<file path="src/rtl/oaram_rle_compressor_pkg.sv">
// Shared definitions for the OARAM run-length compressor: entry layout,
// zero-run limits and FSM state encoding.
package oaram_rle_compressor_pkg;

  localparam int unsigned bits_of_indices = 4;
  localparam int unsigned MAX_RUN         = (1 << bits_of_indices) - 1;

  typedef struct packed {
    logic signed [15:0]            data;
    logic [bits_of_indices-1:0]    index;
  } oaram_entry_t;

  typedef enum logic [1:0] {
    S_IDLE,
    S_ACTIVE,
    S_FLUSH
  } state_t;

endpackage

</file>
<file path="src/rtl/oaram_rle_compressor_rle_run_encoder.sv">
// Combinational zero-run encoder: decides whether a dense beat produces a
// compressed entry (nonzero value or full-run marker entry) and the next run.
// Optional build macro: OARAM_RLE_RELU_EN folds a ReLU into the zero test.
module rle_run_encoder #(
  parameter int unsigned DATA_W = 16,
  parameter int unsigned IDX_W  = 4
) (
  input  logic signed [DATA_W-1:0] in_data,
  input  logic [IDX_W-1:0]         run,
  output logic                     emit,
  output logic signed [DATA_W-1:0] ent_data,
  output logic [IDX_W-1:0]         ent_index,
  output logic [IDX_W-1:0]         next_run
);

  logic signed [DATA_W-1:0] data_eff;
  logic                     is_zero;
  logic                     run_full;

  // Emit on nonzero data, or on a zero that would overflow the run field.
  always_comb begin
    data_eff = in_data;
`ifdef OARAM_RLE_RELU_EN
    if (in_data[DATA_W-1]) data_eff = '0;
`endif
    is_zero   = (data_eff == '0);
    run_full  = (run == '1);
    emit      = !is_zero || run_full;
    ent_data  = data_eff;
    ent_index = run;
    next_run  = emit ? '0 : run + 1'b1;
  end

endmodule

</file>
<file path="src/rtl/oaram_rle_compressor.sv">
// OARAM RLE compressor top: accepts the dense PPU stream, emits
// (value, zero-run) entries with their OARAM address, and reports the
// per-channel entry count. Optional build macro: OARAM_RLE_RELU_EN.
module oaram_rle_compressor
  import oaram_rle_compressor_pkg::*;
#(
  parameter int unsigned DATA_W = 16,
  parameter int unsigned IDX_W  = bits_of_indices,
  parameter int unsigned CNT_W  = 10,
  parameter int unsigned CH_W   = 3
) (
  input  logic                     clk,
  input  logic                     rst,
  input  logic                     in_valid,
  output logic                     in_ready,
  input  logic signed [DATA_W-1:0] in_data,
  input  logic                     in_last,
  input  logic [CH_W-1:0]          in_ch,
  output logic                     out_valid,
  input  logic                     out_ready,
  output logic signed [DATA_W-1:0] out_data,
  output logic [IDX_W-1:0]         out_index,
  output logic [CNT_W-1:0]         out_addr,
  output logic [CH_W-1:0]          out_ch,
  output logic                     ch_done,
  output logic [CNT_W-1:0]         ch_count,
  output logic [CH_W-1:0]          ch_count_ch,
  output logic                     ovf
);

  state_t                   state_q, state_d;
  logic [IDX_W-1:0]         run_q, run_d;
  logic [CNT_W-1:0]         cnt_q, cnt_d;
  logic [CH_W-1:0]          ch_q, ch_d;
  logic                     out_valid_q, out_valid_d;
  logic signed [DATA_W-1:0] out_data_q, out_data_d;
  logic [IDX_W-1:0]         out_index_q, out_index_d;
  logic [CNT_W-1:0]         out_addr_q, out_addr_d;
  logic [CH_W-1:0]          out_ch_q, out_ch_d;
  logic                     ch_done_q, ch_done_d;
  logic [CNT_W-1:0]         ch_count_q, ch_count_d;
  logic [CH_W-1:0]          ch_count_ch_q, ch_count_ch_d;
  logic                     ovf_q, ovf_d;

  logic                     enc_emit;
  logic signed [DATA_W-1:0] enc_data;
  logic [IDX_W-1:0]         enc_index;
  logic [IDX_W-1:0]         enc_next_run;
  logic                     out_free;
  logic                     accept;

  rle_run_encoder #(
    .DATA_W (DATA_W),
    .IDX_W  (IDX_W)
  ) u_enc (
    .in_data   (in_data),
    .run       (run_q),
    .emit      (enc_emit),
    .ent_data  (enc_data),
    .ent_index (enc_index),
    .next_run  (enc_next_run)
  );

  // Output register is free when empty or being drained this cycle.
  always_comb begin
    out_free = !out_valid_q || out_ready;
    in_ready = !rst && (state_q != S_FLUSH) && out_free;
    accept   = in_valid && in_ready;
  end

  // Next-state: FSM, run/entry counters, output register and channel report.
  always_comb begin
    state_d       = state_q;
    run_d         = run_q;
    cnt_d         = cnt_q;
    ch_d          = ch_q;
    out_valid_d   = out_valid_q;
    out_data_d    = out_data_q;
    out_index_d   = out_index_q;
    out_addr_d    = out_addr_q;
    out_ch_d      = out_ch_q;
    ch_done_d     = 1'b0;
    ch_count_d    = ch_count_q;
    ch_count_ch_d = ch_count_ch_q;
    ovf_d         = ovf_q;

    if (out_valid_q && out_ready) out_valid_d = 1'b0;

    case (state_q)
      S_IDLE, S_ACTIVE: begin
        if (accept) begin
          if (state_q == S_IDLE) ch_d = in_ch;
          run_d = enc_next_run;
          if (enc_emit) begin
            // A new entry overwrites a register being drained in the same cycle.
            out_valid_d = 1'b1;
            out_data_d  = enc_data;
            out_index_d = enc_index;
            out_addr_d  = cnt_q;
            out_ch_d    = (state_q == S_IDLE) ? in_ch : ch_q;
            if (cnt_q == '1) ovf_d = 1'b1;
            else             cnt_d = cnt_q + 1'b1;
          end
          state_d = in_last ? S_FLUSH : S_ACTIVE;
        end
      end
      S_FLUSH: begin
        // Report only once the channel's final entry has been handed off.
        if (out_free) begin
          ch_done_d     = 1'b1;
          ch_count_d    = cnt_q;
          ch_count_ch_d = ch_q;
          run_d         = '0;
          cnt_d         = '0;
          state_d       = S_IDLE;
        end
      end
      default: state_d = S_IDLE;
    endcase
  end

  // State and registered outputs.
  always_ff @(posedge clk) begin
    if (rst) begin
      state_q       <= S_IDLE;
      run_q         <= '0;
      cnt_q         <= '0;
      ch_q          <= '0;
      out_valid_q   <= 1'b0;
      out_data_q    <= '0;
      out_index_q   <= '0;
      out_addr_q    <= '0;
      out_ch_q      <= '0;
      ch_done_q     <= 1'b0;
      ch_count_q    <= '0;
      ch_count_ch_q <= '0;
      ovf_q         <= 1'b0;
    end else begin
      state_q       <= state_d;
      run_q         <= run_d;
      cnt_q         <= cnt_d;
      ch_q          <= ch_d;
      out_valid_q   <= out_valid_d;
      out_data_q    <= out_data_d;
      out_index_q   <= out_index_d;
      out_addr_q    <= out_addr_d;
      out_ch_q      <= out_ch_d;
      ch_done_q     <= ch_done_d;
      ch_count_q    <= ch_count_d;
      ch_count_ch_q <= ch_count_ch_d;
      ovf_q         <= ovf_d;
    end
  end

  assign out_valid   = out_valid_q;
  assign out_data    = out_data_q;
  assign out_index   = out_index_q;
  assign out_addr    = out_addr_q;
  assign out_ch      = out_ch_q;
  assign ch_done     = ch_done_q;
  assign ch_count    = ch_count_q;
  assign ch_count_ch = ch_count_ch_q;
  assign ovf         = ovf_q;

endmodule

</file>
<file path="config.mk">
export PLATFORM = asap7
export DESIGN_NAME = oaram_rle_compressor
export DESIGN_NICKNAME = d
export VERILOG_FILES = /design/src/rtl/oaram_rle_compressor_pkg.sv /design/src/rtl/oaram_rle_compressor_rle_run_encoder.sv /design/src/rtl/oaram_rle_compressor.sv
export SDC_FILE = /design/constraint.sdc
export NUM_CORES = 1
export LEC_CHECK = 0
export BUFFER_PORTS_ARGS = -buffer_cell BUFx2_ASAP7_75t_R
export CAP_MARGIN = 10
export CORE_UTILIZATION = 47
export CORNER = BC
export CTS_CLUSTER_DIAMETER = 8
export CTS_CLUSTER_SIZE = 28
export DETAILED_ROUTE_END_ITERATION = 8
export GPL_TIMING_DRIVEN = 1
export PLACE_DENSITY_LB_ADDON = 0.25
export SYNTH_ARGS = -nofsm -noshare
export SYNTH_HDL_FRONTEND = slang
export SYNTH_SLANG_ARGS = --single-unit
</file>
<file path="constraint.sdc">
# times in ps, capacitances in fF
create_clock -name clk -period 255 [get_ports clk]
set_input_delay 51 -clock clk [delete_from_list [all_inputs] [get_ports clk]]
set_output_delay 51 -clock clk [all_outputs]
set_load 3 [all_outputs]
</file>
* Word-level counts from Yosys, hierarchy flattened
Index checks and enable logic that the tools add are counted.
Storage, ports and cells: output and inout port bits 50, register bits after elaboration 68, input port bits 24
Operators by class: bitwise logic cells 1, multiplexer cells 19, add/sub/neg operators 2, reductions and logical operators 21, equal/unequal tests 9
Operator list (number):
- 10-bit two-way mux | 4
- 10-bit case mux with 2 select lines | 1
- 16-bit logical NOT | 1
- 4-bit two-way mux | 3
- 10-bit by 1-bit adder with 10-bit output, second input constant | 1
- 10-bit equality test, second input constant | 1
- 2-bit inequality test, second input constant | 5
- 4-bit case mux with 2 select lines | 1
- 2-bit two-way mux | 3
- 2-bit AND reduction | 3
- 3-bit AND reduction | 2
- 1-bit two-way mux | 5
- 5-bit AND reduction | 1
- 4-bit by 1-bit adder with 4-bit output, second input constant | 1
- 4-bit equality test, second input constant | 1
- 1-bit logical AND | 4
- 2-bit case mux with 2 select lines | 1
- 4-bit AND reduction | 1
- 2-bit OR reduction | 2
- 1-bit logical NOT | 3
- 3-bit two-way mux | 1
- 2-bit by 1-bit equality test with 1-bit output, second input constant | 1
- 2-bit equality test, second input constant | 1
- 2-bit logical NOT | 1
- 3 further kinds | 4

* Longest topological paths before layout
Gate-level depths: netlist (run 1).
depth after elaboration 6, gate-level depth with buffers 7, mapped depth without buffers 5

* By module
From an unflattened synthesis (run 1), not the netlist that was laid out.
Second synthesis, totals: cells, all modules 374, area, all modules 46.933 µm²
Modules (own cells, without submodules):
- oaram_rle_compressor | area each 43.842 µm², times used 1, cells an instance 339
- rle_run_encoder | area each 3.091 µm², times used 1, cells an instance 35

* Least setup slack after synthesis (run 1)
OpenSTA, ideal clock, no wires.
kind input to register, start in in_data[11], end reg out_addr_q[7], in the netlist out_addr[7], path buffers 2, setup time 15.2 ps, cell stages on the path 7, setup slack 27.6 ps, arrival 212.3 ps, cells stage by stage OR4x1 > OR5x1 > OR3x1 > BUFx6f > NAND2x2 > BUFx3 > OA211x2
On the way: longest elaborated chain between the ends 4
RTL lines:
- start, declared | RTL line oaram_rle_compressor.sv:16 | input logic signed [DATA_W-1:0] in_data,
- 16-bit logical NOT | RTL line oaram_rle_compressor_rle_run_encoder.sv:26 | is_zero = (data_eff == '0);
- 1-bit logical NOT | RTL line oaram_rle_compressor_rle_run_encoder.sv:28 | emit = !is_zero || run_full;
- 1-bit logical OR | RTL line oaram_rle_compressor_rle_run_encoder.sv:28
- 3-bit AND reduction (no source line)
- end signal, assigned | RTL line oaram_rle_compressor.sv:146 | out_addr_q <= out_addr_d;
- end, declared | RTL line oaram_rle_compressor.sv:38 | logic [CNT_W-1:0] out_addr_q, out_addr_d;
No other way between the ends. A chain may end at the register's enable or synchronous reset.

* Final worst setup path (run 1)
start reg state_q[0], end out in_ready
On the way: longest elaborated chain between the ends 3
RTL lines:
- start, declared | RTL line oaram_rle_compressor.sv:31 | state_t state_q, state_d;
- start signal, assigned | RTL line oaram_rle_compressor.sv:139 | state_q <= state_d;
- 2-bit inequality test | RTL line oaram_rle_compressor.sv:67 | in_ready = !rst && (state_q != S_FLUSH) && out_free;
- 1-bit logical AND (2 in series) | RTL line oaram_rle_compressor.sv:67
- end, declared | RTL line oaram_rle_compressor.sv:15 | output logic in_ready,
No other way between the ends.

==> results.yml, run 1 <==
run_status:
  outcome: "finished, final reports clean"
drt:
  route.detailed.drc: 0
  wl_m2_um: 366
  detail_route.wl_per_cell_um: 1.78
  dr_wl_m4_um: 88
  routed_via_density: 6.60
  num_vias: 3375
  drtIter0Drc: 100
  ant_nets: 0
  wl_um: 908
  wl_m3_um: 411
  first_pass_iters: 4
placed_design:
  place_congestion: 0.525
  dpl-instance-area_sq_um: 52.7
  portBuffers: 73
  dp_hpwl_um: 647
sta:
  period_minus_slack_ps: 231
  rsz0062_at_grt: "false"
  setup_tns_ps: 0
  setup_viol: 0
  fmaxAchievable_mhz: 4330
  worst_slew_pin_slew_ps: 80.7
  fin_skew_ps: 4.23
  maxSlewViolCount: 0
  slew_headroom_pct: 74.8
  hold_violations: 0
  post-route-period-util_pct: 90.6
final_layout:
  num_antenna_cells: 0
  postLayoutCellArea_sq_um: 54.5
  layout.nets: 459
  syn_to_final_growth_pct: 18.1
  final_layout_size_suffix_gt1_share_pct: 41.5
  fill_cells: 520
  final_util_pct: 57.1
worst_setup_path:
  worstPathMaxFanout: 6
  path_class: "reg2out"
  required_ps: 204
  arrival_ps: 180
  rr_startpoint: "state_q[0]"
  crit_path_start_kind: "flip-flop"
  setup.worst_path.start: "state_q[0]"
  crit_path_end_kind: "output port"
clock_network:
  cts_tree: "done"
  insertion_delay_ps: 46
  ctsHoldBuffers: 0
  cts.clk_slew.worst_paths_ps: 27
  htreeDepth: 3
  root_buffer: "BUFx2"
  clock_path_buffers: 2
  cts.sinks: 68
  cts_setup_buffers: 0
  cts_resized: 0
  cts_made_buffers: 9
pwr:
  finalPower_uw: 903
  ir_drop_v: 0.00480
  p_leak_nw: 34.6
  cellPowerDensity_nw_per_um2: 16600
worst_hold_path:
  worstHoldPathType: "in2reg"
  min-delay-start: "rst"
synth:
  ys_seq_area_share_pct: 43.0
  synth.avg_cell_area_sq_um: 0.128
  ys_ff_latch: 68
  yosys_warnings: 1
  synth_area_sq_um: 46.1
  synth_cells: 361
  synth_cell_types: 33
  synthesis.nets: 385
global_routing:
  m3_usage_pct: 15.4
  groute.usage.overall_pct: 8.09
  grt_first_pass_wirelength_um: 1490
  grt_pass1_vias: 3316
  grt_remaining_overflow: 0
  use_m2_pct: 18.1
  grt_max_degree: 57
  grt_use_m4_pct: 3.35
  top_usage_layer: "M2"
die:
  die_x_um: 11.9
  die-area_sq_um: 142
  die_h_um: 11.9
  initial_core_util_pct: 48.3
  io_pins: 74
  core_area_sq_um: 95.5
  row_count: 36
flow_run:
  drv_cap: 0
[worst max-delay path: stages (launching register included)]
cell      delay [ps]
DFFHQNx1          55
INVx1             20
OA21x2            25
AND2x2            17
BUFx2             16
[synth_stat cells]
| master | number | share of area [%] |
|---|---|---|
| XNOR2x2 | 1 | 0.35 |
| DFFHQNx1 | 68 | 43 |
| AND4x1 | 4 | 0.88 |
| OA21x2 | 5 | 1.1 |
| AO211x2 | 1 | 0.51 |
| BUFx2 | 17 | 2.7 |
| OA33x2 | 1 | 0.32 |
| AND2x2 | 12 | 2.3 |
| OA22x2 | 4 | 1.3 |
| AO32x1 | 5 | 1.3 |
| BUFx6f | 5 | 1.6 |
| AOI221x1 | 1 | 0.44 |
| OR2x2 | 3 | 0.57 |
| INVx1 | 73 | 6.9 |
| BUFx3 | 3 | 0.57 |
| AOI22x1 | 1 | 0.32 |
| NOR3x1 | 2 | 0.70 |
| AO21x1 | 39 | 7.4 |
| OAI21x1 | 2 | 0.51 |
| NAND2x2 | 1 | 0.32 |
| OR4x1 | 5 | 1.1 |
| BUFx4f | 1 | 0.25 |
| AND2x4 | 1 | 0.32 |
| NOR2x1 | 6 | 1.1 |
| OR3x1 | 8 | 1.5 |
| OAI22x1 | 1 | 0.32 |
| AOI211x1 | 8 | 3.0 |
| OA211x2 | 49 | 12 |
| AND3x1 | 6 | 1.1 |
| NAND3x1 | 1 | 0.35 |
| OR5x1 | 2 | 0.51 |
| AOI21x1 | 4 | 1.0 |
| NAND2x1 | 21 | 4.0 |
[per-layer routing]
| metal | up-vias | share of wire, % |
|---|---|---|
| M6 | 0 | 0 |
| M5 | 0 | 4.6 |
| M2 | 1770 | 40 |
| M3 | 183 | 45 |
| M1 | 1375 | - |
| M7 | - | 0 |
| M4 | 47 | 9.7 |
[cell type report]
class	count	area, sq um	share of cell area, %
inverters	73	3.19	5.86
multi-input cells	194	20.8	38.1
well taps	72	2.10	3.85
flip-flops and latches	68	19.8	36.4
clock inverters	2	0.146	0.268
clock buffers	13	1.63	3.00
repair buffers	89	6.84	12.5
[flip-flops by register name, indices dropped and copies added, names as in the netlist]
name	flops
ch_count	10
ch_count_ch	3
ch_done	1
ch_q	3
cnt_q	10
out_addr	10
out_ch	3
out_data	16
out_index	4
out_valid	1
ovf	1
run_q	4
state_q	2
[final timing paths]
check,slack [ps],cells past startpoint,endpoint
setup / recovery,24,4,in_ready
hold reg to reg,39,1,ovf
hold / removal,18,2,out_ch[1]
setup reg to reg,41,6,out_index[2]
[cells in the final DEF, fill, tap and decap left out, types with 4 or more instances in the layout]
| cell type | n |
|---|---|
| DFFHQNx1 | 68 |
| AO32x1 | 5 |
| OR4x1 | 5 |
| AND2x2 | 12 |
| AND3x1 | 6 |
| AOI21x1 | 4 |
| BUFx2 | 83 |
| AO21x1 | 39 |
| BUFx3 | 14 |
| INVx1 | 73 |
| OA211x2 | 49 |
| OR3x1 | 8 |
| OA21x2 | 5 |
| AND4x1 | 4 |
| NOR2x1 | 6 |
| NAND2x1 | 21 |
| AOI211x1 | 8 |
| OA22x2 | 4 |
[report_power, final]
group          internal, mW  total (mW)  leakage (nW)  switching (mW)
Combinational        0.0760       0.157          22.0          0.0806
Clock                 0.161       0.306          1.45           0.145
Sequential            0.430       0.440          11.1         0.00996
Total                 0.667       0.903          34.6           0.236
[metrics by stage]
step	worst slack (ps)	instances	hold WS [ps]
floorplan	27.6	361	35.3
global placement	15.1	496	36.5
detailed placement	13.5	496	37.7
CTS	23.1	511	18.1
global route	16.8	511	16.7
finish	23.9	511	18.4
[kinds of logic after synthesis]
kind of cell | count (synthesis) | synth area share, %
AOI/OAI and AO/OA | 121 | 29.9
buffers and inverters | 99 | 12.0
and+or+nand+nor | 72 | 14.8
DFF | 68 | 43.0
xor gates and xnor gates | 1 | 0.348
No activity file was read; power rests on OpenSTA's default activity.
==> run 2, diff against run 1 <==
--- a/config.mk
+++ b/config.mk
@@ -14,6 +14,7 @@
 export DETAILED_ROUTE_END_ITERATION = 8
 export GPL_TIMING_DRIVEN = 1
 export PLACE_DENSITY_LB_ADDON = 0.25
+export RECOVER_POWER = 50
 export SYNTH_ARGS = -nofsm -noshare
 export SYNTH_HDL_FRONTEND = slang
 export SYNTH_SLANG_ARGS = --single-unit
==> run 2 against run 1 <==
Against the previous run: die area is the same; register-to-register slack gained 3 ps; non-clock buffer count is the same; critical path depth is the same; critical endpoint unchanged; largest power group unchanged.
==> results.yml, run 2 (synthesized netlist as in run 1, its figures left out) <==
flow_run:
  drv_cap: 0
clock_network:
  root_buffer: "BUFx2"
  cts_tree: "done"
  cts_made_buffers: 9
  cts.clk_slew.worst_paths_ps: 27
  cts.sinks: 68
  cts_resized: 0
  clock_path_buffers: 2
  htreeDepth: 3
  insertion_delay_ps: 46
  cts_setup_buffers: 0
  ctsHoldBuffers: 0
drt:
  first_pass_iters: 4
  num_vias: 3392
  route.detailed.drc: 0
  detail_route.wl_per_cell_um: 1.77
  ant_nets: 0
  wl_um: 907
  routed_via_density: 6.64
  drtIter0Drc: 88
worst_setup_path:
  worstPathMaxFanout: 6
  crit_path_end_kind: "output port"
  critical-path-top-delay-family: "flip-flops"
  rr_startpoint: "state_q[1]"
  cpMaxStageDelayCell: "DFFHQNx1"
  timing.rr.end: "out_index[2]"
  required_ps: 204
  max_stage_delay_ps: 55
  r2r_slack_ps: 44
  critical_path.cell_chain: "INVx1 -> OA21x2 -> AND2x2 -> BUFx2"
  path_class: "reg2out"
  critPathBufInv: 2
  reg2reg_depth: 6
  arrival_ps: 180
  crit_path_start_kind: "flip-flop"
pwr:
  finalPower_uw: 902
  p_leak_nw: 34.5
  ir_drop_v: 0.00480
  cellPowerDensity_nw_per_um2: 16600
final_layout:
  num_antenna_cells: 0
  largest_reg_flops: 16
  fill_cells: 522
  final_common_cell: "BUFx2"
  final_layout_size_suffix_gt1_share_pct: 41.5
  postLayoutCellArea_sq_um: 54.5
  final_cell_mix: "BUFx2 (86), INVx1 (73), DFFHQNx1 (68), OA211x2 (49), AO21x1 (39)"
  fin_cells: 511
  layout.nets: 459
  syn_to_final_growth_pct: 18.0
sta:
  post-route-period-util_pct: 90.7
  fmaxAchievable_mhz: 4320
  hold_violations: 0
  worst_slew_pin_slew_ps: 81.3
  setup_tns_ps: 0
  fin_skew_ps: 4.51
  maxSlewViolCount: 0
  setup_viol: 0
  rsz0062_at_grt: "false"
  period_minus_slack_ps: 231
  slew_headroom_pct: 74.6
placed_design:
  dpl.cell_count: 496
  portBuffers: 73
  dpl-instance-area_sq_um: 52.7
  place_congestion: 0.525
  dp_hpwl_um: 647
worst_hold_path:
  hold_end: "out_ch[1]"
  min-delay-start: "rst"
  worstHoldPathType: "in2reg"
  min_path_cells: 2
die:
  core_area_sq_um: 95.5
  row_count: 36
  io_pins: 74
  die_h_um: 11.9
  die_x_um: 11.9
  initial_core_util_pct: 48.3
  die-area_sq_um: 142
global_routing:
  grt_remaining_overflow: 0
  grt_first_pass_wirelength_um: 1490
  grt_max_degree: 57
  grt_pass1_vias: 3316
  groute.usage.overall_pct: 8.09
run_status:
  outcome: "finished, final reports clean"
## run 2: changes by cell type in the layout (fill, tap and decap cells not counted)
cell,delta
BUFx2,+3
BUFx3,-3
## run 2: power by group
| group | internal, mW | switching [mW] |
|---|---|---|
| logic | 0.0756 | 0.0805 |
| registers | 0.430 | 0.00996 |
| clock network | 0.161 | 0.145 |
| total | 0.667 | 0.235 |
## run 2: how the worst max path moves through the flow
stage	to	cells after the start	start
3_3_place_gp	out_data[11]	7	in_data[11]
5_1_grt	in_ready	4	state_q[0]
6_report	in_ready	4	state_q[0]
2_1_floorplan	out_addr[7]	7	in_data[11]
4_1_cts	in_ready	4	state_q[0]
3_5_place_dp	out_addr[2]	7	in_data[11]
## run 2: final cells by class
type | instances | area, sq um | area share [%]
tap | 72 | 2.10 | 3.86
multi-input combinational | 194 | 20.8 | 38.1
clock buffer | 13 | 1.63 | 3.00
clock inverter | 2 | 0.146 | 0.268
inverter | 73 | 3.19 | 5.86
sequential | 68 | 19.8 | 36.4
timing repair buffer | 89 | 6.79 | 12.5
## run 2: stage by stage
step / setup slack [ps] / hold WS [ps] / utilization (%)
after floorplan: 27.6 / 35.3 / -
after global placement: 15.1 / 36.5 / 55.2
after detailed placement: 13.5 / 37.7 / 55.2
after CTS: 23.1 / 18.1 / 57.1
after global routing: 16.8 / 16.7 / 57.0
final: 23.7 / 18.6 / 57.0
## run 2: per-layer routing
layer	wire, um	global-route usage [%]	vias to the layer above	share of wire [%]
M3	409	15.4	194	45
M7	0	0	-	0
M1	-	-	1375	-
M5	45	2.85	0	5.0
M4	91	3.35	51	10
M2	360	18.1	1772	40
M6	0	0	0	0
==> run 3, diff against run 2 <==
--- a/config.mk
+++ b/config.mk
@@ -9,6 +9,7 @@
 export CAP_MARGIN = 10
 export CORE_UTILIZATION = 47
 export CORNER = BC
+export CTS_BUF_LIST = BUFx4_ASAP7_75t_R
 export CTS_CLUSTER_DIAMETER = 8
 export CTS_CLUSTER_SIZE = 28
 export DETAILED_ROUTE_END_ITERATION = 8
==> run 3 against run 2 <==
Against the previous run: worst hold slack better by 1.0 ps; sequential share of layout area up 0.28 points; count of clock-buffer cells in the layout down 3; maximum frequency up 1.1%; routed wire length down 0.99%; final cell count unchanged; largest power group unchanged; setup slack better by 2.6 ps.
==> results.yml, run 3 (synthesized netlist as in run 1, its figures left out) <==
final_layout:
  fill_cells: 528
  layout.nets: 459
  ff_latch_area_sq_um: 19.8
  final_cell_mix: "BUFx2 (76), INVx1 (73), DFFHQNx1 (68), OA211x2 (49), AO21x1 (39)"
  final_common_cell: "BUFx2"
  final_layout_size_suffix_gt1_share_pct: 41.5
  syn_to_final_growth_pct: 17.2
  multi_input_area_sq_um: 20.8
  fin_cells: 511
  num_antenna_cells: 0
  largest_reg_flops: 16
sta:
  hold_violations: 0
  setup_viol: 0
  setup_tns_ps: 0
  worst_slew_pin_slew_ps: 80.8
  fmaxAchievable_mhz: 4370
  post-route-period-util_pct: 89.7
  fin_skew_ps: 2.87
  period_minus_slack_ps: 229
  slew_headroom_pct: 74.7
  rsz0062_at_grt: "false"
  maxSlewViolCount: 0
global_routing:
  grt_remaining_overflow: 0
  grt_first_pass_wirelength_um: 1460
  grt_pass1_vias: 3307
  groute.usage.overall_pct: 7.90
  grt_max_degree: 57
drt:
  routed_via_density: 6.61
  route.detailed.drc: 0
  num_vias: 3380
  first_pass_iters: 4
  wl_m2_um: 360
  drtIter0Drc: 103
  top_layer_used: "M5"
  wl_m3_um: 400
  ant_nets: 0
  dr_wl_m4_um: 92
  wl_um: 898
  detail_route.wl_per_cell_um: 1.76
die:
  core_area_sq_um: 95.5
  io_pins: 74
  row_count: 36
  die-area_sq_um: 142
  die_h_um: 11.9
  die_x_um: 11.9
  initial_core_util_pct: 48.3
worst_setup_path:
  crit_path_start_kind: "flip-flop"
  crit_path_end_kind: "output port"
  required_ps: 204
  path_class: "reg2out"
  arrival_ps: 178
  r2r_slack_ps: 43
  worstPathMaxFanout: 6
worst_hold_path:
  worstHoldPathType: "in2reg"
clock_network:
  htreeDepth: 3
  insertion_delay_ps: 46
  cts.sinks: 68
  root_buffer: "BUFx4"
  cts_tree: "done"
  cts_resized: 0
  ctsHoldBuffers: 0
  cts_made_buffers: 9
  cts.clk_slew.worst_paths_ps: 18
  clock_path_buffers: 2
  cts_setup_buffers: 0
placed_design:
  place_congestion: 0.525
  portBuffers: 73
  dpl.cell_count: 496
  dp_hpwl_um: 647
run_status:
  outcome: "finished, final reports clean"
pwr:
  p_leak_nw: 34.0
  ir_drop_v: 0.00436
  cellPowerDensity_nw_per_um2: 15700
flow_run:
  drv_cap: 0
==> run 3: where the power goes <==
group	leakage (nW)	switching, mW	internal (mW)
Sequential	11.1	0.00996	0.432
Combinational	21.9	0.0804	0.0758
Clock	0.989	0.145	0.102
==> run 3: metal layers <==
layer | track usage (%) | vias to the layer above
M7 | 0 | -
M6 | 0 | 0
M5 | 2.58 | 0
M4 | 3.27 | 51
M3 | 15.1 | 195
M2 | 17.8 | 1759
M1 | - | 1375
==> run 3: final cells by class <==
cell class	instances	share of cell area [%]
multi-input combinational	194	38.4
sequential	68	36.7
tap	72	3.88
clock buffer	10	1.89
clock inverter	5	0.647
inverter	73	5.91
timing repair buffer	89	12.6
==> run 3: path summary, 6_finish.rpt <==
kind	startpoint	endpoint	cells past startpoint
max	state_q[0]	in_ready	4
min	rst	out_ch[1]	2
max reg2reg	state_q[1]	out_data[1]	6
min reg2reg	ovf	ovf	1
==> run 3: metrics by stage <==
| stage | util, % | hold WS, ps | total power [mW] | cell area [sq um] | setup slack (ps) |
|---|---|---|---|---|---|
| finish | 56.6 | 19.6 | 0.846 | 54.0 | 26.3 |
| global placement | 55.2 | 36.5 | 0.613 | 52.7 | 15.1 |
| detailed placement | 55.2 | 37.7 | 0.614 | 52.7 | 13.5 |
| global route | 56.6 | 19.0 | 0.868 | 54.0 | 20.7 |
| CTS | 56.6 | 19.5 | 0.850 | 54.1 | 25.7 |
| floorplan | - | 35.3 | 0.575 | 46.1 | 27.6 |
==> run 3: critical path, stage by stage, from the launching register on <==
cell and delay [ps]:
DFFHQNx1 54, INVx1 18, OA21x2 27, AND2x2 17, BUFx2 16
